--- src/rtl/main_bus_arbiter_pkg.sv ---
// Shared definitions for the main bus arbiter.
//   arb_state_t  : arbiter FSM state encoding
//   BUS_BEATS    : default data cycles per burst after the address cycle
//   ARB_TIMEOUT  : default cycles a granted master may wait before AddrValid
package main_bus_arbiter_pkg;

    typedef enum logic [1:0] {
        ARB_IDLE,
        ARB_GRANT,
        ARB_XFER,
        ARB_TURN
    } arb_state_t;

    localparam int unsigned BUS_BEATS   = 4;
    localparam int unsigned ARB_TIMEOUT = 8;

endpackage

--- src/rtl/rr_priority_pick.sv ---
// Round-robin priority picker (combinational).
// Finds the first set request bit searching upward from ptr_i, wrapping modulo
// NumMasters, by scanning a doubled copy of the request vector.
//   req_i   : per-master request vector
//   ptr_i   : index holding highest priority
//   valid_o : at least one request is set
//   index_o : index of the chosen master (0 when valid_o is low)
module rr_priority_pick #(
    parameter int unsigned NumMasters = 4,
    parameter int unsigned IdxW       = $clog2(NumMasters)  // derived, leave at default
) (
    input  logic [NumMasters-1:0] req_i,
    input  logic [IdxW-1:0]       ptr_i,
    output logic                  valid_o,
    output logic [IdxW-1:0]       index_o
);

    logic [2*NumMasters-1:0] req_dbl;
    int unsigned             pos;

    // Doubling the vector turns the wrap-around search into a linear one.
    assign req_dbl = {req_i, req_i};

    always_comb begin
        valid_o = 1'b0;
        index_o = '0;
        pos     = 0;
        for (int unsigned k = 0; k < NumMasters; k++) begin
            pos = 32'(ptr_i) + k;
            if (!valid_o && req_dbl[pos]) begin
                valid_o = 1'b1;
                index_o = (pos >= NumMasters) ? IdxW'(pos - NumMasters) : IdxW'(pos);
            end
        end
    end

endmodule

--- src/rtl/main_bus_arbiter.sv ---
// Main bus arbiter: grants one master at a time for a full burst (address cycle
// plus BEATS data cycles), inserts one turnaround cycle, then re-arbitrates
// round-robin. Only observes the bus.
//   clk          : bus clock
//   resetH       : asynchronous active-high reset
//   req          : per-master level request
//   AddrValid    : observed main-bus address strobe
//   gnt          : registered one-hot grant
//   owner        : index of the current or last granted master
//   bus_busy     : high whenever the FSM is not idle
//   timeout_err  : one-cycle pulse when a grant is revoked by timeout
//   protocol_err : one-cycle pulse when AddrValid is seen outside GRANT
module main_bus_arbiter
    import main_bus_arbiter_pkg::*;
#(
    parameter int unsigned NUM_MASTERS = 4,
    parameter int unsigned BEATS       = BUS_BEATS,
    parameter int unsigned TIMEOUT     = ARB_TIMEOUT,
    parameter int unsigned IdxW        = $clog2(NUM_MASTERS)  // derived, leave at default
) (
    input  logic                   clk,
    input  logic                   resetH,
    input  logic [NUM_MASTERS-1:0] req,
    input  logic                   AddrValid,
    output logic [NUM_MASTERS-1:0] gnt,
    output logic [IdxW-1:0]        owner,
    output logic                   bus_busy,
    output logic                   timeout_err,
    output logic                   protocol_err
);

    localparam int unsigned CntMax = (BEATS > TIMEOUT) ? BEATS : TIMEOUT;
    localparam int unsigned CntW   = $clog2(CntMax) + 1;

    arb_state_t             state_q, state_d;
    logic [NUM_MASTERS-1:0] gnt_q, gnt_d;
    logic [IdxW-1:0]        owner_q, owner_d;
    logic [IdxW-1:0]        ptr_q, ptr_d;
    logic [CntW-1:0]        beat_cnt_q, beat_cnt_d;
    logic [CntW-1:0]        tmo_cnt_q, tmo_cnt_d;
    logic                   busy_q;
    logic                   timeout_err_q, timeout_err_d;
    logic                   protocol_err_q, protocol_err_d;

    logic                   pick_valid;
    logic [IdxW-1:0]        pick_idx;

    rr_priority_pick #(
        .NumMasters (NUM_MASTERS)
    ) u_pick (
        .req_i   (req),
        .ptr_i   (ptr_q),
        .valid_o (pick_valid),
        .index_o (pick_idx)
    );

    always_comb begin
        state_d        = state_q;
        gnt_d          = gnt_q;
        owner_d        = owner_q;
        ptr_d          = ptr_q;
        beat_cnt_d     = beat_cnt_q;
        tmo_cnt_d      = tmo_cnt_q;
        timeout_err_d  = 1'b0;
        protocol_err_d = 1'b0;

        unique case (state_q)
            ARB_IDLE: begin
                protocol_err_d = AddrValid;
                if (pick_valid) begin
                    gnt_d           = '0;
                    gnt_d[pick_idx] = 1'b1;
                    owner_d         = pick_idx;
                    // The master just granted drops to lowest priority.
                    ptr_d     = (pick_idx == IdxW'(NUM_MASTERS - 1)) ? '0 : pick_idx + IdxW'(1);
                    tmo_cnt_d = '0;
                    state_d   = ARB_GRANT;
                end
            end
            ARB_GRANT: begin
                if (AddrValid) begin
                    beat_cnt_d = '0;
                    state_d    = ARB_XFER;
                end else if (tmo_cnt_q == CntW'(TIMEOUT - 1)) begin
                    gnt_d         = '0;
                    timeout_err_d = 1'b1;
                    state_d       = ARB_TURN;
                end else begin
                    tmo_cnt_d = tmo_cnt_q + CntW'(1);
                end
            end
            ARB_XFER: begin
                protocol_err_d = AddrValid;
                if (beat_cnt_q == CntW'(BEATS - 1)) begin
                    gnt_d   = '0;
                    state_d = ARB_TURN;
                end else begin
                    beat_cnt_d = beat_cnt_q + CntW'(1);
                end
            end
            ARB_TURN: begin
                protocol_err_d = AddrValid;
                state_d        = ARB_IDLE;
            end
            default: state_d = ARB_IDLE;
        endcase
    end

    always_ff @(posedge clk or posedge resetH) begin
        if (resetH) begin
            state_q        <= ARB_IDLE;
            gnt_q          <= '0;
            owner_q        <= '0;
            ptr_q          <= '0;
            beat_cnt_q     <= '0;
            tmo_cnt_q      <= '0;
            busy_q         <= 1'b0;
            timeout_err_q  <= 1'b0;
            protocol_err_q <= 1'b0;
        end else begin
            state_q        <= state_d;
            gnt_q          <= gnt_d;
            owner_q        <= owner_d;
            ptr_q          <= ptr_d;
            beat_cnt_q     <= beat_cnt_d;
            tmo_cnt_q      <= tmo_cnt_d;
            busy_q         <= (state_d != ARB_IDLE);
            timeout_err_q  <= timeout_err_d;
            protocol_err_q <= protocol_err_d;
        end
    end

    assign gnt          = gnt_q;
    assign owner        = owner_q;
    assign bus_busy     = busy_q;
    assign timeout_err  = timeout_err_q;
    assign protocol_err = protocol_err_q;

endmodule

--- config.mk ---
export PLATFORM = asap7
export DESIGN_NAME = main_bus_arbiter
export DESIGN_NICKNAME = d
export VERILOG_FILES = /design/src/rtl/main_bus_arbiter_pkg.sv /design/src/rtl/rr_priority_pick.sv /design/src/rtl/main_bus_arbiter.sv
export SDC_FILE = /design/constraint.sdc
export NUM_CORES = 1
export LEC_CHECK = 0
export BUFFER_PORTS_ARGS = -buffer_cell BUFx2_ASAP7_75t_R
export CORE_AREA = 1.5 1.5 7.4 7.6
export CORNER = WC
export DETAILED_ROUTE_END_ITERATION = 8
export DIE_AREA = 0 0 8.9 9.1
export PLACE_DENSITY = 0.74
export SYNTH_ARGS = -nofsm -noshare
export SYNTH_HDL_FRONTEND = slang
export SYNTH_SLANG_ARGS = --single-unit
--- constraint.sdc ---
# times in ps, capacitances in fF
create_clock -name clk -period 390 [get_ports clk]
set_clock_uncertainty 10 [all_clocks]
set_input_delay 0 -clock clk [delete_from_list [all_inputs] [get_ports clk]]
set_output_delay 0 -clock clk [all_outputs]
set_load 10 [all_outputs]
; Word level (Yosys, flattened, before mapping)
; Cells that the tools add are included.
[op_classes]
magnitude_cmp = 10
n_mux = 44
eq_ne = 13
n_reduce_logical = 17
n_addsub = 10
[ops]
columns = cell, n
row1 = 4-bit 2-to-1 mux, 9
row2 = 2-bit 2-to-1 mux, 13
row3 = 4-bit one-hot mux with 2 select lines, 2
row4 = 2-bit inequality test (second input constant), 7
row5 = 1-bit 2-to-1 mux, 13
row6 = 3-bit by 4-bit less-than comparator with 1-bit output (second input constant), 3
row7 = 4-bit one-hot mux with 3 select lines, 1
row8 = 1-bit binary-select mux with 3-bit select, 3
row9 = 3-bit greater-or-equal comparator (second input constant), 3
row10 = 4-bit by 1-bit adder with 4-bit output (second input constant), 2
row11 = 2-bit one-hot mux with 4 select lines, 1
row12 = 2-bit by 1-bit subtractor with 2-bit output (second input constant), 4
row13 = 2-bit by 2-bit adder with 3-bit output (second input constant), 2
row14 = 2-bit equality test (second input constant), 3
row15 = 2-bit nonzero test, 3
row16 = 5-bit AND reduction, 1
row17 = 4-bit by 2-bit equality test with 1-bit output (second input constant), 1
row18 = 4-bit by 3-bit equality test with 1-bit output (second input constant), 1
row19 = 1-bit logical AND, 4
row20 = 2-bit by 4-bit less-than comparator with 1-bit output (second input constant), 1
row21 = 4-bit AND reduction, 1
row22 = 2-bit by 1-bit adder with 3-bit output (second input constant), 1
row23 = 2-bit by 3-bit greater-or-equal comparator with 1-bit output (second input constant), 1
row24 = 1-bit zero test, 3
row25 = 11 further kinds, 11
[word_totals]
out_inout_bits = 9
regBits = 21
input_bits = 7

; Longest topological paths before layout
; Gate-level depths: netlist of run 1.
[depth]
ltp_word = 18
depth_mapped = 7
depth_no_buf = 5

; By module
; Synthesis of run 1 repeated with hierarchy kept, for this count alone.
[unflattened]
cells_unflattened = 120
hier_area_um2 = 16.402
[modules_own_cells]
columns = mod, area_per_inst_um2, cells_per_inst, instances, seq_area_each_um2
row1 = main_bus_arbiter, 15.207, 107, 1, 7.961
row2 = rr_priority_pick, 1.196, 13, 1, 0.000

; Worst setup path before layout of run 1
; OpenSTA, ideal clock, no wires.
[synth_path]
kind = register to register
start = reg state_q[0]
end = reg tmo_cnt_q[1]
path_stages_with_launch = 6
path_buffers = 0
period_less_slack_ps = 402.5
slack_ps = -12.5
arrival_ps = 358.4
setup_ps = 34.1
cell_sequence = DFFASRHQNx1 > INVx1 > NAND2x1 > OR4x1 > XOR2x2 > AND2x2
[synth_between]
elab_chain_cells = 3
elab_cells_between_ends = 8
cone_classes = eq/ne: 4 / mux: 1 / reduce/logical: 3
[synth_lines]
columns = element, line_no
row1 = "start, declared", main_bus_arbiter.sv:35  ; arb_state_t state_q, state_d;
row2 = "start signal, assigned", main_bus_arbiter.sv:121  ; state_q <= state_d;
row3 = 2-bit by 1-bit equality test with 1-bit output or 2-bit zero test (tied branches), main_bus_arbiter.sv:67  ; unique case (state_q)
row4 = 2-bit inequality test (no line) or 2-bit nonzero test (tied branches), n/a
row5 = 4-bit AND reduction (no line), n/a
row6 = "end signal, assigned", main_bus_arbiter.sv:126  ; tmo_cnt_q <= tmo_cnt_d;
row7 = "end, declared", main_bus_arbiter.sv:40  ; logic [CntW-1:0] tmo_cnt_q, tmo_cnt_d;
; Parallel ways exist; a longest one is shown, timed or not.
; A chain may end at the register's enable or synchronous reset.

; Worst setup path in the final report of run 1
[layout_path]
start = reg ptr_q[1]
end = reg ptr_q[1]
[layout_between]
elab_chain_cells = 14
elab_cells_between_ends = 41
cone_classes = add/sub: 8 / order compare: 4 / eq/ne: 1 / mux: 21 / reduce/logical: 7
[layout_lines]
columns = element, line_no
row1 = "start, declared", main_bus_arbiter.sv:38  ; logic [IdxW-1:0] ptr_q, ptr_d;
row2 = "start signal, assigned", main_bus_arbiter.sv:124  ; ptr_q <= ptr_d;
row3 = "parallel branches: the longest is 14 deep, another holds 2-bit by 1-bit adder with 3-bit output", n/a
; Several ways; the timed one is not identified. The select of a mux whose other input is x is not followed.

==> results of run 1 <==
[worst max-delay path, delay by kind of cell, from the launching register on]
family             cells  cell delay, ps
DFF                    1             131
AOI/OAI and AO/OA      2             126
and+or+nand+nor        2             114
[worst max-delay path by stage]
stage,from,slack (ps),cells past startpoint,to
final,ptr_q[1]$_DFFE_PP0P_,11,4,ptr_q[1]$_DFFE_PP0P_
after global routing,ptr_q[1]$_DFFE_PP0P_,3,5,ptr_q[1]$_DFFE_PP0P_
after CTS,ptr_q[1]$_DFFE_PP0P_,13,4,ptr_q[1]$_DFFE_PP0P_
after detailed placement,ptr_q[1]$_DFFE_PP0P_,15,4,ptr_q[1]$_DFFE_PP0P_
after global placement,ptr_q[1]$_DFFE_PP0P_,21,4,ptr_q[1]$_DFFE_PP0P_
after floorplan,ptr_q[1]$_DFFE_PP0P_,2,5,ptr_q[1]$_DFFE_PP0P_
[kinds of logic (layout without fill, tap and decap cells)]
group	Yosys count	after routing	share of synthesized area (%)
AND/OR/NAND/NOR	41	41	22.1
AO/OA/AOI/OAI	34	34	21.8
buffers and inverters	25	54	8.28
flip-flops	21	21	46.6
other	1	21	0.256
XOR/XNOR	1	1	0.939
[per-stage QoR]
stage	utilization, %	hold slack (ps)
detailed placement	58.6	44.4
global route	60.7	1.17
global placement	58.6	42.9
finish	60.7	5.22
CTS	60.7	1.17
floorplan	-	27.9
[layer usage]
metal,GRT usage (%),vias to the layer above,share of wire (%)
M6,0,0,0
M3,11.2,44,55
M4,1.12,11,5.1
M7,0,-,0
M2,9.58,649,35
M1,-,484,-
M5,1.73,0,3.8
[cells in the final DEF (no fill, tap or decap)]
cell type	instances
AND3x1	4
OAI22x1	1
INVx2	1
AOI21x1	3
NAND3x1	1
OA21x2	3
OA211x2	5
NAND2x2	1
OR4x1	4
XOR2x2	1
TIEHIx1	21
AO32x1	1
NOR2x1	5
NAND2x1	9
OR2x2	2
AO221x1	1
AND2x2	7
AO21x1	9
OAI21x1	11
BUFx2	35
OR3x1	8
DFFASRHQNx1	21
INVx1	18
[final cells by class]
cell class / instances / area share (%)
clock buffers: 4 / 1.37
multi-input cells: 76 / 36.1
repair buffers: 31 / 10.7
inverters: 19 / 3.99
flip-flops and latches: 21 / 37.5
tie cells: 21 / 4.33
well taps: 44 / 6.05
[power by group through the flow]
| stage | clock, W | sequential (W) | combinational [W] |
|---|---|---|---|
| after CTS | 0.0000234 | 0.0000808 | 0.000143 |
| after floorplan | 0 | 0.0000809 | 0.000125 |
| after detailed placement | 0 | 0.0000822 | 0.000142 |
| after global routing | 0.0000246 | 0.0000819 | 0.000149 |
| after global placement | 0 | 0.0000815 | 0.000141 |
| final | 0.0000225 | 0.0000805 | 0.000143 |
[registers in the layout, summed over array words and instances (netlist names)]
| signal | count |
|---|---|
| beat_cnt_q | 4 |
| bus_busy | 1 |
| gnt | 4 |
| owner | 2 |
| protocol_err | 1 |
| ptr_q | 2 |
| state_q | 2 |
| timeout_err | 1 |
| tmo_cnt_q | 4 |
==> results_dict.tcl, run 1 <==
set metrics [dict create \
    status "finished clean" \
    critPathKind "reg2reg" \
    die_x_um 8.90 \
    drive_gt1_share_pct 32.0 \
    synthTopCellsByCount "DFFASRHQNx1, INVx1, OAI21x1" \
    cts_buffer_depth 2 \
    nNetsFinal 180 \
    p_int_w 0.000129 \
    yosys.area.top_type_share_pct 46.6 \
    cts_root_buffer "BUFx2" \
    fin_tns_setup_ps 0 \
    cts.clk_slew.worst_paths_ps 52 \
    cts_resized 0 \
    worstPathMaxFanout 6 \
    seqPwrFrac_pct 32.8 \
    cts-hold-fix-buffers 6 \
    grt_pass1_vias 1237 \
    holdPathStages 4 \
    drv_cap 0 \
    drt_first_pass_iters 3 \
    dpl-instance-area_um2 20.5 \
    min_period_over_period_pct 97.1 \
    stdcell_area_um2 21.2 \
    timing.fmax_ghz 2.64 \
    gp_congestion 0.473 \
    yosys.area.top_type "DFFASRHQNx1" \
    cts_setup_buffers 0 \
    initialDrtViolationCount 21 \
    ys_ff_latch 21 \
    die_area_um2 81.0 \
    final-seq-area_um2 7.96 \
    cp.arrival_ps 439 \
    cts_max_level 1 \
    fill_cells 183 \
    worst_ir_drop_vdd_uv 8020 \
    p_leak_nw 190 \
    dpl.cell_count 206 \
    swShare_pct 47.3 \
    cp-end-kind "flip-flop" \
    ys_warn_count 1 \
    dpl.hpwl_um 236 \
    cts_buffers 3 \
    cp-start-kind "flip-flop" \
    dr_total_vias 1188 \
    p_sw_w 0.000116 \
    r2r_start "ptr_q[1]$_DFFE_PP0P_" \
    initial_core_util_pct 48.8 \
    grt_max_degree 15 \
    slew-limit-headroom_pct 43.7 \
    dr_wl_m4_um 15 \
    r2r_end "ptr_q[1]$_DFFE_PP0P_" \
    rows 22 \
    ys.flop_type "DFFASRHQNx1" \
    regToRegSetupSlack_ps 11 \
    m3_length_um 162 \
    fin_crit_ps 379 \
    holdPathEnd "beat_cnt_q[2]$_DFFE_PP0P_" \
    portBuffers 15 \
    rsz0062_at_grt "false" \
    die_h_um 9.10 \
    grt.total_usage_pct 4.90 \
    ff2ff_path_depth 4 \
    synth_area_leaders "DFFASRHQNx1, OAI21x1, INVx1, AO21x1, NAND2x1" \
    routed_wirelength_um 293 \
    cts.sinks 21 \
    area.growth.synth_to_final_pct 24.3 \
    yosysUniqueCellTypes 23 \
    final.setup.worst_slack_ps 11.4 \
    via_per_inst 5.50 \
    power_density_nw_per_um2 11600 \
    ant_nets 0 \
    synth.avg_cell_area_um2 0.139 \
    worst_pin_slew_ps 180 \
    drc 0 \
    netlist_instances 123 \
    wl_m2_um 104 \
    final_max_slew_viol_count 0 \
    grt-ovfl-total 0 \
    syn_area_um2 17.1 \
    finalPower_w 0.000246 \
    multi_input_area_um2 7.65 \
    synthMostInstantiatedCell "DFFASRHQNx1" \
    preCtsSetupSlack_ps 15.1 \
    setup_violations 0 \
    cts_tree "built" \
    path_cells "OR3x1 -> OA211x2 -> OR3x1 -> OA211x2" \
    grt_pass1_wl_um 518 \
    io_pins 16 \
    core_area_um2 35.0 \
    ys_async_sr_fraction_pct 100 \
    diodes 0 \
    synth-seq-area-share_pct 46.6 \
    finalHoldViolCount 0 \
    slowest_stage "DFFASRHQNx1" \
    pwr-share-comb_pct 58.0 \
    wire_per_inst_um 1.36 \
    post_layout_nonfiller_instances 216 \
    crit_required_ps 450 \
    pwr-share-clk_pct 9.2 \
    max_stage_delay_ps 131 \
    hp-class "in2reg" \
    clk_latency_ps 69 \
    min_from "AddrValid" \
]
(Power assumes the default switching activity.)
==> run 2: changes to the inputs <==
Settings changed: PLACE_DENSITY 0.74 to 0.81.
==> run 2 against run 1 <==
  * Cell area rose by 0.34%
  * Core utilization rose by 0.21 points
  * Setup slack improved by 3.6 ps
  * Power fell by 0.12%
  * Cell count rose by 0.46%
  * Sequential cell count did not move
  * Via count barely moved
  * Register-to-register slack improved by 4 ps
  * Sequential share of layout area fell by 0.13 points
  * Maximum frequency rose by 0.96%
  * Global-route usage fell by 0.096 points
  * Largest cell class unchanged
  * Largest power group unchanged
==> results_dict.tcl, run 2 (same netlist as run 1, synthesis figures left out) <==
set metrics [dict create \
    grt_pass1_vias 1172 \
    slew-limit-headroom_pct 69.7 \
    dpl.hpwl_um 234 \
    drv_cap 0 \
    clk_latency_ps 69 \
    drt_first_pass_iters 4 \
    max_stage_delay_ps 129 \
    grt_pass1_wl_um 492 \
    cts_tree "built" \
    min_from "req[1]" \
    cts.clk_slew.worst_paths_ps 52 \
    rows 22 \
    cts_root_buffer "BUFx2" \
    fill_cells 189 \
    dpl.cell_count 206 \
    finalHoldViolCount 0 \
    die_h_um 9.10 \
    multi_input_area_um2 7.65 \
    cts_buffers 3 \
    critPathKind "reg2reg" \
    r2r_start "ptr_q[1]$_DFFE_PP0P_" \
    p_leak_nw 191 \
    via_per_inst 5.48 \
    gp_congestion 0.473 \
    cp.arrival_ps 436 \
    initialDrtViolationCount 36 \
    initial_core_util_pct 48.8 \
    cts.sinks 21 \
    worst_pin_slew_ps 97.1 \
    die_x_um 8.90 \
    post_layout_nonfiller_instances 217 \
    power_density_nw_per_um2 11500 \
    io_pins 16 \
    final-seq-area_um2 7.96 \
    setup_violations 0 \
    portBuffers 15 \
    timing.hold.ws_ps 7.18 \
    die_area_um2 81.0 \
    status "finished clean" \
    worstPathMaxFanout 6 \
    fin_tns_setup_ps 0 \
    final_cell_mix "BUFx2, DFFASRHQNx1, TIEHIx1" \
    grt-ovfl-total 0 \
    cts_buffer_depth 2 \
    cts_setup_buffers 0 \
    timing.fmax_ghz 2.67 \
    path_cells "OR3x1 -> OA211x2 -> OR3x1 -> OA211x2" \
    dr_total_vias 1189 \
    crit_start "ptr_q[1]$_DFFE_PP0P_" \
    core_area_um2 35.0 \
    nNetsFinal 181 \
    ant_nets 0 \
    cp-start-kind "flip-flop" \
    final_max_slew_viol_count 0 \
    wire_per_inst_um 1.34 \
    drc 0 \
    worst_ir_drop_vdd_uv 7350 \
    grt.total_usage_pct 4.80 \
    rsz0062_at_grt "false" \
    hp-class "in2reg" \
    cts_max_level 1 \
    finalPower_w 0.000245 \
    routed_wirelength_um 291 \
    grt_max_degree 12 \
    cp-end-kind "flip-flop" \
    fin_crit_ps 375 \
    min_period_over_period_pct 96.2 \
    final_common_cell "BUFx2" \
    preCtsSetupSlack_ps 18.5 \
    drive_gt1_share_pct 32.4 \
    cp_num_buf_inv 0 \
    crit_required_ps 451 \
    crit_family "flip-flops" \
    area.growth.synth_to_final_pct 24.7 \
    diodes 0 \
    final.setup.worst_slack_ps 15.0 \
    slowest_stage "DFFASRHQNx1" \
]
## run 2: layout make-up
cell class	count	share of cell area (%)
repair buffers	32	11.0
clock buffers	4	1.37
flip-flops and latches	21	37.4
well taps	44	6.03
multi-input cells	76	36.0
inverters	19	3.97
tie cells	21	4.32
## run 2: worst paths after layout
check	end	slack (ps)	cells after the start
min	gnt[2]$_DFFE_PP0P_	7	6
max in group asynchronous	beat_cnt_q[1]$_DFFE_PP0P_	325	5
max	ptr_q[1]$_DFFE_PP0P_	15	4
max reg2reg	ptr_q[1]$_DFFE_PP0P_	15	4
min in group asynchronous	gnt[3]$_DFFE_PP0P_	9	5
min reg2reg	gnt[3]$_DFFE_PP0P_	71	1
## run 2: where the power goes
group | internal (W) | leakage (nW) | total (W) | switching, W
sequential | 0.0000661 | 45.2 | 0.0000798 | 0.0000136
clock | 0.00000814 | 3.77 | 0.0000224 | 0.0000143
combinational | 0.0000550 | 142 | 0.000143 | 0.0000880
## run 2: timing repair
action	4_1_cts	5_1_grt
endpoints found under the setup margin	0	0
gates resized for setup	0	0
hold buffers	6	1
endpoints found under the hold margin	18	1
## run 2: stage by stage
step,instance area [um2],utilization (%)
4_1_cts,21.2,60.7
5_1_grt,21.3,60.9
6_report,21.3,60.9
3_3_place_gp,20.5,58.6
3_5_place_dp,20.5,58.6
2_1_floorplan,18.0,-
## run 2: worst min-delay path, stage by stage
cell and delay (ps):
BUFx2 24, AO21x1 24, NAND2x1 18, OAI21x1 13, OR3x1 25, OAI21x1 12
## run 2: layer usage
metal | part of all wire, % | wire length (um) | track usage, % | vias up
M5 | 3.4 | 10 | 1.89 | 0
M4 | 9.3 | 27 | 1.68 | 11
M7 | 0 | 0 | 0 | -
M2 | 34 | 100 | 9.10 | 636
M1 | - | - | - | 486
M3 | 53 | 154 | 10.6 | 56
M6 | 0 | 0 | 0 | 0
